--- config.mk ---
export PLATFORM = ihp-sg13g2
export DESIGN_NAME = sum_sq_acc
export DESIGN_NICKNAME = d
export VERILOG_FILES = /design/src/rtl/sum_sq_acc.sv
export SDC_FILE = /design/constraint.sdc
export NUM_CORES = 1
export LEC_CHECK = 0
export BUFFER_PORTS_ARGS = -buffer_cell sg13g2_buf_4
export CORE_UTILIZATION = 35
export CTS_BUF_LIST = sg13g2_buf_8
export CTS_CLUSTER_SIZE = 6
export DETAILED_ROUTE_END_ITERATION = 7
export GPL_TIMING_DRIVEN = 0
export PLACE_DENSITY_LB_ADDON = 0.1
export SLEW_MARGIN = 20
export SYNTH_ARGS = -nofsm -noshare
export SYNTH_HDL_FRONTEND = slang
export SYNTH_SLANG_ARGS = --single-unit
--- constraint.sdc ---
create_clock -name clk -period 3.09 [get_ports clk]
set_input_delay 0.618 -clock clk [delete_from_list [all_inputs] [get_ports clk]]
set_output_delay 0.618 -clock clk [all_outputs]
set_load 0.01 [all_outputs]
--- src/rtl/sum_sq_acc.sv ---
// rtl/sum_sq_acc.sv - saturating sum-of-squares accumulator with start/valid/ready handshakes
module sum_sq_acc #(
  parameter int DATA_W = 8,
  parameter int OUT_W  = 16
) (
  input  logic              clk,
  input  logic              rst,
  input  logic              start,
  input  logic [3:0]        len,
  input  logic              in_valid,
  input  logic [DATA_W-1:0] in_data,
  output logic              in_ready,
  output logic              out_valid,
  output logic [OUT_W-1:0]  out_sum,
  output logic              out_ovf,
  input  logic              out_ready,
  output logic              busy
);

  localparam int SQ_W  = 2 * DATA_W;
  // Wide enough for both operands plus one carry bit, so any carry out of
  // the OUT_W result range is visible regardless of the parameter choice.
  localparam int SUM_W = ((OUT_W > SQ_W) ? OUT_W : SQ_W) + 1;

  typedef enum logic [1:0] {
    IDLE  = 2'd0,
    ACCUM = 2'd1,
    DONE  = 2'd2
  } state_t;

  state_t              state;
  state_t              state_nxt;
  logic [OUT_W-1:0]    acc;
  logic [3:0]          cnt;
  logic                ovf;
  logic                beat;
  logic                launch;
  logic [SQ_W-1:0]     sq;
  logic [SUM_W-1:0]    sum;
  logic                sum_carry;

  // State register
  always_ff @(posedge clk or posedge rst) begin
    if (rst) begin
      state <= IDLE;
    end else begin
      state <= state_nxt;
    end
  end

  // Next-state decode and handshake outputs
  always_comb begin
    state_nxt = state;
    in_ready  = 1'b0;
    out_valid = 1'b0;
    busy      = 1'b0;
    beat      = 1'b0;
    launch    = 1'b0;
    case (state)
      IDLE: begin
        if (start) begin
          launch    = 1'b1;
          state_nxt = (len == 4'd0) ? DONE : ACCUM;
        end
      end
      ACCUM: begin
        in_ready = 1'b1;
        busy     = 1'b1;
        if (in_valid) begin
          beat = 1'b1;
          if (cnt == 4'd1) begin
            state_nxt = DONE;
          end
        end
      end
      DONE: begin
        out_valid = 1'b1;
        busy      = 1'b1;
        if (out_ready) begin
          state_nxt = IDLE;
        end
      end
      default: begin
        state_nxt = IDLE;
      end
    endcase
  end

  // Square the incoming sample and add it to the running total with a carry bit
  always_comb begin
    sq        = SQ_W'(in_data) * SQ_W'(in_data);
    sum       = SUM_W'(acc) + SUM_W'(sq);
    sum_carry = |sum[SUM_W-1:OUT_W];
  end

  // Accumulator, remaining-sample counter and sticky overflow flag
  always_ff @(posedge clk or posedge rst) begin
    if (rst) begin
      acc <= '0;
      cnt <= 4'd0;
      ovf <= 1'b0;
    end else if (launch) begin
      acc <= '0;
      cnt <= len;
      ovf <= 1'b0;
    end else if (beat) begin
      cnt <= cnt - 4'd1;
      if (sum_carry) begin
        acc <= {OUT_W{1'b1}};
        ovf <= 1'b1;
      end else begin
        acc <= sum[OUT_W-1:0];
      end
    end
  end

  // The result registers double as the output, so the last result persists in IDLE
  always_comb begin
    out_sum = acc;
    out_ovf = ovf;
  end

endmodule

* Word-level counts from Yosys, hierarchy flattened
Cells that the tools add are included.
Word-level totals: register bits 23
Operators by class: eq/ne operators 7, multiply operators 1, reductions and logical operators 7, multiplexer cells 21, add/sub/neg operators 2
Operators by type and width (count):
- 16-bit 2-to-1 mux | 3
- 16-bit by 16-bit adder with 17-bit output | 1
- 8-bit by 8-bit multiplier with 16-bit output | 1
- 1-bit 2-to-1 mux | 10
- 2-bit 2-to-1 mux | 5
- 4-bit 2-to-1 mux | 2
- 2-bit inequality test, second input constant | 4
- 2-bit case mux with 3 select lines | 1
- 4-bit by 1-bit equality test with 1-bit output, second input constant | 1
- 4-bit zero test | 1
- 4-bit AND reduction | 1
- 2-bit nonzero test | 2
- 4-bit by 1-bit subtractor with 4-bit output, second input constant | 1
- 2-bit by 1-bit equality test with 1-bit output, second input constant | 1
- 2-bit equality test, second input constant | 1
- 2-bit zero test | 1
- 2-bit AND reduction | 1
- 2-bit OR reduction | 1

* Depth between registers and ports, before layout
Gate-level depths: netlist of the first run.
word-level depth 5, mapped depth 18, mapped depth without buffers 13

* Worst setup path before layout of the first run
No wires, ideal clock.
path kind input to register, start point input in_data[3], end point register acc[14], in the netlist out_sum[14], required time 2971 ps, path slack 282 ps, arrival time 2689 ps, path buffers 3, stages 16, path through buf_2 buf_2 nand2_1 a22oi_1 o21ai_1 a221oi_1 xor2_1 xor2_1 xnor2_1 a21o_1 a221oi_1 o21ai_1 o21ai_1 buf_4 o21ai_1 a21o_1
Between the ends: longest elaborated chain between the ends 5
RTL lines:
- from (decl) | line 11 | input logic [DATA_W-1:0] in_data,
- 8-bit by 8-bit multiplier with 16-bit output | line 91 | sq = SQ_W'(in_data) * SQ_W'(in_data);
- 16-bit by 16-bit adder with 17-bit output | line 92 | sum = SUM_W'(acc) + SUM_W'(sq);
- 16-bit 2-to-1 mux | line 108 | if (sum_carry) begin
- 16-bit 2-to-1 mux | line 106 | end else if (beat) begin
- 16-bit 2-to-1 mux | line 102 | end else if (launch) begin
- to (signal assigned) | line 109 | acc <= {OUT_W{1'b1}};
- to (signal assigned) | line 112 | acc <= sum[OUT_W-1:0];
- to (decl) | line 33 | logic [OUT_W-1:0] acc;
No other way between the ends. The select of a mux whose other input is x is not followed. A chain may end at the register's enable or synchronous reset.

* Worst setup path after layout of the first run
start point input in_data[6], end point register acc[14], in the netlist out_sum[14]
Same word-level chain as after synthesis.

==> flow_metrics.py, run 1 <==
metrics = {
    "power": {
        "p_sw_mw": 1.13,
        "p_clk_share_pct": 7.5,
        "p_int_mw": 1.55,
        "leakagePower_nw": 718,
        "swShare_pct": 42.0,
        "worst_ir_drop_vdd_mv": 5.83,
        "power_density_nw_per_um2": 288,
        "power_frac_seq_pct": 24.5,
        "comb_power_share_pct": 68.0,
        "p_total_mw": 2.68,
    },
    "synthesis": {
        "seq_area_frac_synth_pct": 15.7,
        "synth-main-ff-cell": "dfrbpq_1",
        "syn_avg_cell_area_um2": 11.4,
        "syn-instance-count": 627,
        "synth.area.top_cells": "dfrbpq_1 (16%), xnor2_1 (12%), o21ai_1 (8.5%)",
        "syn_area_um2": 7170,
        "ys_top_cells_by_count": "nand2_1 (70), o21ai_1 (67), xnor2_1 (60)",
        "ys_types": 33,
        "synth_top_area_share_pct": 15.7,
        "syn-num-nets": 644,
        "synth_area_leader_cell": "dfrbpq_1",
        "synth.most_common_cell": "nand2_1",
        "ys_ff_latch": 23,
        "yosysWarnings": 1,
    },
    "floorplan": {
        "coreArea_um2": 19900,
        "dieArea_um2": 31700,
        "rows": 37,
        "die_x_um": 178,
        "ios": 37,
        "initial_core_util_pct": 36.0,
        "die_h_um": 178,
        "taps": 0,
    },
    "timing": {
        "drv_fanout": 0,
        "fin_skew_ps": 3.43,
        "achievable-frequency_mhz": 333,
        "setup_tns_ps": 0,
        "fin_crit_sh_pct": 97.1,
        "hold_viol": 0,
        "worst_slew_pin_slew_ps": 311,
        "setup_viol": 0,
        "slew_headroom_pct": 87.6,
        "drv_slew": 0,
        "hold_ws_ps": 288,
        "period_minus_slack_ps": 3000,
    },
    "critical_path": {
        "cp_top_family": "compound AO/OA/AOI/OAI gates",
        "crit_buf_inv": 9,
        "cp.required_ps": 3120,
        "cp_data_arrival_time_ps": 3030,
        "cp-start-kind": "input port",
        "slowest_delay_ps": 230,
        "end_kind": "register",
        "crit_chain": "buf_4 -> buf_2 -> buf_8 -> buf_4 -> buf_8 -> inv_1 -> nand4_1 -> o21ai_1 -> a221oi_1 -> xor2_1 -> xor2_1 -> xnor2_1 -> a21o_1 -> a221oi_1 -> buf_2 -> o21ai_1 -> o21ai_1 -> buf_4 -> buf_2 -> o21ai_1 -> a21o_1",
        "crit_path_frequent_cell": "o21ai_1",
        "worstSetupPathType": "input port to register",
        "cpMaxStageDelayCell": "a221oi_1",
        "worstPathMaxFanout": 8,
    },
    "clocking": {
        "clkSinkCount": 23,
        "clk_latency_ps": 150,
        "clk_path_buf_depth": 2,
        "h-tree-depth": 2,
        "root_buffer": "buf_8",
        "cts_tree": "done",
        "clk_pin_slew_ps": 30,
        "numCtsBuffers": 5,
    },
    "status": {
        "status": "completed",
    },
    "drt": {
        "dr_wl_metal3_um": 8570,
        "vias_per_cell": 6.55,
        "wirelength_um": 20300,
        "drt_iter0_markers": 557,
        "route.detailed.drc": 0,
        "ant_nets": 0,
        "wl_metal4_um": 1190,
        "vias": 5120,
        "dr.pass1.iters": 5,
        "wire_per_inst_um": 26.0,
        "wl_metal2_um": 10500,
    },
    "grt": {
        "grt_pass1_wl_um": 31200,
        "grt_max_degree": 9,
        "overflow": 0,
        "first_global_vias": 4812,
        "antenna_found_initial": 0,
        "grt_use_total_pct": 8.31,
    },
    "placement": {
        "io_buffers": 31,
        "dp_hpwl_um": 15500,
        "place.gp.congestion": 0.491,
        "place_area_um2": 7910,
    },
    "layout": {
        "register_area_um2": 1130,
        "num_antenna_cells": 0,
        "fill_cells": 1279,
        "multi_input_area_um2": 5510,
        "syn_to_final_growth_pct": 29.9,
        "finalNetCount": 800,
        "drive_above_1_share_pct": 16.5,
        "stdcell_area_um2": 9320,
    },
    "min_path": {
        "min_path_type": "register to register",
    },
    "run": {
        "cap_viol_max_count": 0,
    },
}
-- cells in the final DEF (no fill, tap or decap), types with 21 or more instances in the layout --
cell type,netlist,routed
a21oi_1,44,39
a22oi_1,37,37
and2_1,29,28
buf_1,25,102
buf_2,14,21
buf_4,2,41
buf_8,4,30
dfrbpq_1,23,23
inv_1,30,29
nand2_1,70,61
nand3_1,33,33
nor2_1,43,42
o21ai_1,67,67
xnor2_1,60,60
-- state kept, by name, summed over array words and instances (netlist names) --
register / count
out_sum: 16
cnt: 4
state: 2
out_ovf: 1
-- power by group through the flow --
stage	combinational (mW)	clock, mW	sequential, mW
3_3_place_gp	1.48	0	0.659
3_5_place_dp	1.52	0	0.662
6_report	1.82	0.200	0.657
4_1_cts	1.66	0.201	0.659
5_1_grt	2.01	0.212	0.672
2_1_floorplan	1.09	0	0.647
-- routing by layer --
layer   vias to the layer above  part of all wire, %  global-route usage, %
Metal1                     2522                    -                      -
Metal2                     2335                   52                   21.1
Metal3                      250                   42                   12.8
Metal4                       13                  5.9                  0.243
Metal5                        -                 0.21                      0
-- metrics by stage --
step / util (%) / instances / worst slack, ps
after detailed placement: 39.6 / 697 / -959
after global placement: 38.2 / 658 / -372
final: 46.7 / 782 / 88.3
after global routing: 46.7 / 782 / -64.2
after CTS: 42.4 / 742 / 3.67
after floorplan: - / 627 / 282
-- repair_timing --
item                                    CTS  global route
pin swaps                                24            60
hold buffers                              0             0
resized for setup                        43            83
setup buffers                            39            43
endpoints found under the setup margin   17            17
-- area by class of cell --
cell class / instances / share of cell area [%]
Sequential cell: 23 / 12.1
Timing Repair Buffer: 152 / 18.8
Buffer: 43 / 6.78
Inverter: 30 / 1.79
Multi-Input combinational cell: 528 / 59.2
Clock buffer: 5 / 1.27
Clock inverter: 1 / 0.0584
-- cell families after synthesis --
| kind of cell | count (synthesis) | share of synthesized area [%] |
|---|---|---|
| compound gates | 181 | 25.9 |
| xor+xnor | 69 | 14.0 |
| buf+inv | 76 | 8.93 |
| flops | 23 | 15.7 |
| mux | 10 | 2.53 |
| simple gates | 268 | 33.0 |
-- worst min-delay path, stage by stage, from the launching register on --
cell and delay (ps):
dfrbpq_1 180, inv_1 30, a21oi_1 50
-- path summary, 6_finish.rpt --
check,start,endpoint,slack (ps),cells after the start
hold / removal,out_ovf$_DFFE_PP0P_,out_ovf$_DFFE_PP0P_,290,2
setup reg to reg,out_sum[8]$_DFFE_PP0P_,out_sum[14]$_DFFE_PP0P_,290,18
max in group asynchronous,rst,out_sum[6]$_DFFE_PP0P_,1960,4
setup / recovery,in_data[6],out_sum[14]$_DFFE_PP0P_,90,21
min in group asynchronous,rst,state[1]$_DFFE_PP0P_,820,3
hold reg to reg,out_ovf$_DFFE_PP0P_,out_ovf$_DFFE_PP0P_,290,2
(Power assumes the default switching activity.)
==> run 2, diff against run 1 <==
--- a/config.mk
+++ b/config.mk
@@ -6,7 +6,7 @@
 export NUM_CORES = 1
 export LEC_CHECK = 0
 export BUFFER_PORTS_ARGS = -buffer_cell sg13g2_buf_4
-export CORE_UTILIZATION = 35
+export CORE_UTILIZATION = 30
 export CTS_BUF_LIST = sg13g2_buf_8
 export CTS_CLUSTER_SIZE = 6
 export DETAILED_ROUTE_END_ITERATION = 7
==> flow_metrics.py, run 2 (synthesis gave the netlist of run 1 again) <==
metrics = {
    "status": {
        "status": "complete, but fails checks",
        "violations": "negative setup slack",
    },
    "drt": {
        "ant_nets": 0,
        "wirelength_um": 22400,
        "wl_metal2_um": 11700,
        "vias_per_cell": 6.47,
        "wl_metal4_um": 1320,
        "dr_wl_metal3_um": 9360,
        "route.detailed.drc": 0,
        "vias": 5299,
        "wire_per_inst_um": 27.3,
        "dr.pass1.iters": 4,
        "drt_iter0_markers": 310,
    },
    "placement": {
        "post-place-ws_ps": -1040,
        "io_buffers": 31,
        "place_area_um2": 7910,
        "dp_hpwl_um": 16400,
        "place.gp.congestion": 0.485,
    },
    "timing": {
        "period_minus_slack_ps": 3090,
        "hold_ws_ps": 304,
        "drv_slew": 0,
        "setup_tns_ps": -4.53,
        "achievable-frequency_mhz": 323,
        "rsz0062_at_grt": "yes",
        "worst_slew_pin_slew_ps": 304,
        "fin_ws_ps": -4.53,
        "hold_viol": 0,
        "fin_skew_ps": 2.82,
        "slew_headroom_pct": 87.9,
        "fin_crit_sh_pct": 100,
        "setup_viol": 1,
        "drv_fanout": 0,
    },
    "min_path": {
        "min_path_type": "register to register",
        "holdPathStages": 2,
    },
    "critical_path": {
        "r2r_cells": 20,
        "worstPathMaxFanout": 8,
        "cp.required_ps": 3120,
        "cp_data_arrival_time_ps": 3120,
        "cpMaxStageDelayCell": "a221oi_1",
        "cp-start-kind": "input port",
        "end_kind": "register",
        "crit_chain": "buf_16 -> buf_8 -> buf_8 -> buf_8 -> nand4_1 -> a221oi_1 -> a221oi_1 -> xnor2_1 -> buf_1 -> a22oi_1 -> xnor2_1 -> xnor2_1 -> a22oi_1 -> a221oi_1 -> buf_2 -> o21ai_1 -> buf_2 -> buf_2 -> o21ai_1 -> buf_4 -> buf_16 -> o21ai_1 -> a21o_1",
        "worstSetupPathType": "input port to register",
        "slowest_delay_ps": 190,
    },
    "layout": {
        "largest_register_ffs": 16,
        "post-route-util_pct": 42.2,
        "layout_common_cells": "buf_1 (132), o21ai_1 (67), xnor2_1 (60)",
        "stdcell_area_um2": 9840,
        "layout_commonest_cell": "buf_1",
        "syn_to_final_growth_pct": 37.1,
        "finalNetCount": 837,
        "num_antenna_cells": 0,
        "drive_above_1_share_pct": 17.7,
        "register_area_um2": 1130,
        "fill_cells": 1559,
        "multi_input_area_um2": 5550,
    },
    "grt": {
        "grt_pass1_wl_um": 33500,
        "grt_max_degree": 9,
        "overflow": 0,
        "antenna_found_initial": 0,
        "grt_use_total_pct": 7.89,
        "first_global_vias": 4986,
    },
    "clocking": {
        "root_buffer": "buf_8",
        "clk_path_buf_depth": 2,
        "clkSinkCount": 23,
        "cts_tree": "done",
        "clk_pin_slew_ps": 30,
        "clk_latency_ps": 140,
        "numCtsBuffers": 5,
        "h-tree-depth": 2,
    },
    "power": {
        "worst_ir_drop_vdd_mv": 3.84,
        "leakagePower_nw": 895,
        "power_density_nw_per_um2": 296,
    },
    "floorplan": {
        "dieArea_um2": 36000,
        "coreArea_um2": 23300,
        "rows": 40,
        "die_h_um": 190,
        "taps": 0,
        "ios": 37,
        "die_x_um": 190,
        "initial_core_util_pct": 30.8,
    },
    "run": {
        "cap_viol_max_count": 0,
    },
}
## run 2: metrics by stage
step           cells  total power, mW
3_3_place_gp     658             2.14
2_1_floorplan    627             1.74
6_report         819             2.91
5_1_grt          819             3.14
3_5_place_dp     697             2.19
4_1_cts          783             2.68
## run 2: power by group
part	switching (mW)	internal, mW	total (mW)
Clock	0.0788	0.120	0.200
Combinational	1.07	0.984	2.06
Sequential	0.0818	0.575	0.657
## run 2: cell type report
type | count | area share, %
flip-flops and latches | 23 | 11.5
inverters | 30 | 1.68
multi-input cells | 528 | 56.4
repair buffers | 190 | 22.5
plain buffers | 42 | 6.64
clock inverters | 1 | 0.0553
clock buffers | 5 | 1.20
## run 2: routing by layer
| layer | global-route usage, % | vias to the layer above | part of all wire, % |
|---|---|---|---|
| Metal2 | 19.8 | 2489 | 52 |
| Metal5 | 0 | - | 0.098 |
| Metal4 | 0.547 | 3 | 5.9 |
| Metal3 | 12.1 | 211 | 42 |
| Metal1 | - | 2596 | - |
## run 2: worst max-delay path, delay by kind of cell
kind                   cells  cell delay [ps]
AO/OA/AOI/OAI              9             1020
buffers and inverters     10              910
XOR/XNOR                   3              420
AND/OR/NAND/NOR            1              170
## run 2: worst paths after layout
path	startpoint	end	slack, ps
worst max-delay path	in_data[0]	out_sum[14]$_DFFE_PP0P_	-5
worst min-delay path	out_ovf$_DFFE_PP0P_	out_ovf$_DFFE_PP0P_	300
worst max register to register	out_sum[8]$_DFFE_PP0P_	out_sum[14]$_DFFE_PP0P_	160
worst min register to register	out_ovf$_DFFE_PP0P_	out_ovf$_DFFE_PP0P_	300
max in group asynchronous	rst	cnt[0]$_DFFE_PP0P_	1980
min in group asynchronous	rst	out_sum[15]$_DFFE_PP0P_	780
## run 2: repair_timing
action / CTS / global route
setup buffers: 80 / 45
resized for setup: 54 / 90
gates cloned: 0 / 0
hold buffers: 0 / 0
pin swaps: 31 / 56
setup endpoints to repair: 17 / 17
==> run 3, diff against run 2 <==
==> constraint.sdc (replaced) <==
create_clock -name clk -period 3.4 [get_ports clk]
set_input_delay 0.68 -clock clk [delete_from_list [all_inputs] [get_ports clk]]
set_output_delay 0.68 -clock clk [all_outputs]
set_load 0.01 [all_outputs]
==> flow_metrics.py, run 3 (synthesis gave the netlist of run 1 again) <==
metrics = {
    "status": {
        "status": "completed",
    },
    "placement": {
        "place.gp.congestion": 0.485,
        "place_area_um2": 7910,
        "dp_hpwl_um": 16400,
        "io_buffers": 31,
        "placedCellCount": 697,
    },
    "timing": {
        "slew_headroom_pct": 84.7,
        "drv_fanout": 0,
        "achievable-frequency_mhz": 310,
        "setup_viol": 0,
        "fin_crit_sh_pct": 94.8,
        "hold_viol": 0,
        "period_minus_slack_ps": 3220,
        "drv_slew": 0,
        "setup_tns_ps": 0,
        "hold_ws_ps": 293,
        "fin_skew_ps": 2.85,
        "worst_slew_pin_slew_ps": 384,
    },
    "min_path": {
        "min_to": "out_ovf$_DFFE_PP0P_",
        "hold_start": "out_ovf$_DFFE_PP0P_",
        "min_path_type": "register to register",
        "holdPathStages": 2,
    },
    "drt": {
        "drt_iter0_markers": 320,
        "routed.top_layer": "Metal4",
        "dr_wl_metal3_um": 9170,
        "wirelength_um": 20600,
        "vias_per_cell": 6.60,
        "wire_per_inst_um": 27.6,
        "ant_nets": 0,
        "wl_metal4_um": 735,
        "vias": 4938,
        "route.detailed.drc": 0,
        "wl_metal2_um": 10700,
        "dr.pass1.iters": 4,
    },
    "clocking": {
        "cts_hold_buffers": 0,
        "clkSinkCount": 23,
        "numCtsBuffers": 5,
        "clk_latency_ps": 140,
        "clk_pin_slew_ps": 30,
        "h-tree-depth": 2,
        "cts_tree": "done",
        "root_buffer": "buf_8",
        "clk_path_buf_depth": 2,
    },
    "power": {
        "power_frac_seq_pct": 25.8,
        "p_sw_mw": 0.982,
        "swShare_pct": 42.4,
        "comb_power_share_pct": 66.4,
        "p_int_mw": 1.33,
        "worst_ir_drop_vdd_mv": 5.74,
        "leakagePower_nw": 940,
        "power_density_nw_per_um2": 268,
        "p_clk_share_pct": 7.8,
    },
    "critical_path": {
        "worstSetupPathType": "input port to register",
        "crit_chain": "buf_8 -> buf_4 -> buf_4 -> buf_4 -> buf_4 -> nand4_1 -> and3_2 -> mux2_1 -> xnor2_1 -> buf_1 -> nand2_1 -> nand3_1 -> and2_2 -> a221oi_1 -> or4_1 -> o21ai_1 -> buf_2 -> o21ai_1 -> buf_4 -> buf_8 -> buf_4 -> nand3_1",
        "cp-start-kind": "input port",
        "crit_path_frequent_cell": "buf_4",
        "worstPathMaxFanout": 8,
        "r2r_end": "out_sum[0]$_DFFE_PP0P_",
        "r2r_cells": 19,
        "rrSetupSlack_ps": 480,
        "cp.required_ps": 3420,
        "end_kind": "register",
        "r2r_start": "out_sum[8]$_DFFE_PP0P_",
        "cp_data_arrival_time_ps": 3240,
        "slowest_delay_ps": 240,
        "cpMaxStageDelayCell": "a221oi_1",
    },
    "floorplan": {
        "coreArea_um2": 23300,
        "dieArea_um2": 36000,
        "ios": 37,
        "taps": 0,
        "rows": 40,
        "initial_core_util_pct": 30.8,
        "die_h_um": 190,
        "die_x_um": 190,
    },
    "layout": {
        "register_area_um2": 1130,
        "fill_cells": 1644,
        "post-route-util_pct": 37.0,
        "largest_register_ffs": 16,
        "syn_to_final_growth_pct": 20.3,
        "num_antenna_cells": 0,
        "layout_common_cells": "buf_1 (78), o21ai_1 (67), nand2_1 (66)",
        "layout_commonest_cell": "buf_1",
        "drive_above_1_share_pct": 14.7,
        "multi_input_area_um2": 5470,
        "finalNetCount": 766,
        "fin_cells": 748,
        "stdcell_area_um2": 8630,
    },
    "grt": {
        "first_global_vias": 4699,
        "grt_pass1_wl_um": 31500,
        "overflow": 0,
        "grt_use_total_pct": 7.42,
        "grt_max_degree": 9,
        "antenna_found_initial": 0,
    },
    "run": {
        "cap_viol_max_count": 0,
    },
}
## run 3: cell count changes in the layout (fill, tap and decap cells not counted), moves of 4 or more
cell,change
a21oi_2,-4
buf_4,+14
nand2_1,+10
buf_16,-10
nand2_2,-10
buf_8,-20
a21oi_1,+4
buf_1,-54
## run 3: worst max-delay path by stage
stage / endpoint / depth (start not counted) / startpoint / slack [ps]
after floorplan: out_sum[14]$_DFFE_PP0P_ / 16 / in_data[3] / 530
after global placement: out_sum[0]$_DFFE_PP0P_ / 16 / in_data[5] / -170
after detailed placement: out_sum[0]$_DFFE_PP0P_ / 22 / in_data[6] / -790
after CTS: out_sum[0]$_DFFE_PP0P_ / 22 / in_data[6] / 1
after global routing: out_sum[15]$_DFFE_PP0P_ / 21 / in_data[6] / -20
final: out_sum[0]$_DFFE_PP0P_ / 22 / in_data[1] / 180
## run 3: layout make-up
cell class	count	area share [%]
buffer	46	6.12
clock buffer	5	1.37
clock inverter	1	0.0631
inverter	30	1.91
multi-input combinational	528	63.4
sequential	23	13.1
timing repair buffer	115	14.1
## run 3: routing by layer
metal | vias to the layer above | GRT usage [%]
Metal3 | 152 | 11.9
Metal1 | 2448 | -
Metal2 | 2338 | 18.5
Metal4 | 0 | 0.0869
Metal5 | - | 0
## run 3: critical path: cells and delay by family
kind,cells,cell delay (ps)
buffers and inverters,10,1010
and+or+nand+nor,7,840
muxes,1,150
xor gates and xnor gates,1,150
AOI/OAI and AO/OA,3,410
## run 3: power groups by stage
stage | Sequential (mW) | Combinational [mW] | Clock, mW
after floorplan | 0.588 | 0.994 | 0
after global placement | 0.601 | 1.34 | 0
after detailed placement | 0.601 | 1.39 | 0
after CTS | 0.598 | 1.45 | 0.184
after global routing | 0.609 | 1.70 | 0.194
final | 0.597 | 1.54 | 0.181
## run 3: through the flow
stage | setup slack, ps | total power [mW]
global route | -19.2 | 2.50
global placement | -173 | 1.95
finish | 177 | 2.32
CTS | 1.48 | 2.23
floorplan | 530 | 1.58
detailed placement | -790 | 1.99
## run 3: timing repair
action | CTS | global route
pin swaps | 12 | 36
endpoints found under the setup margin | 17 | 17
resized for setup | 15 | 55
setup buffers | 12 | 33
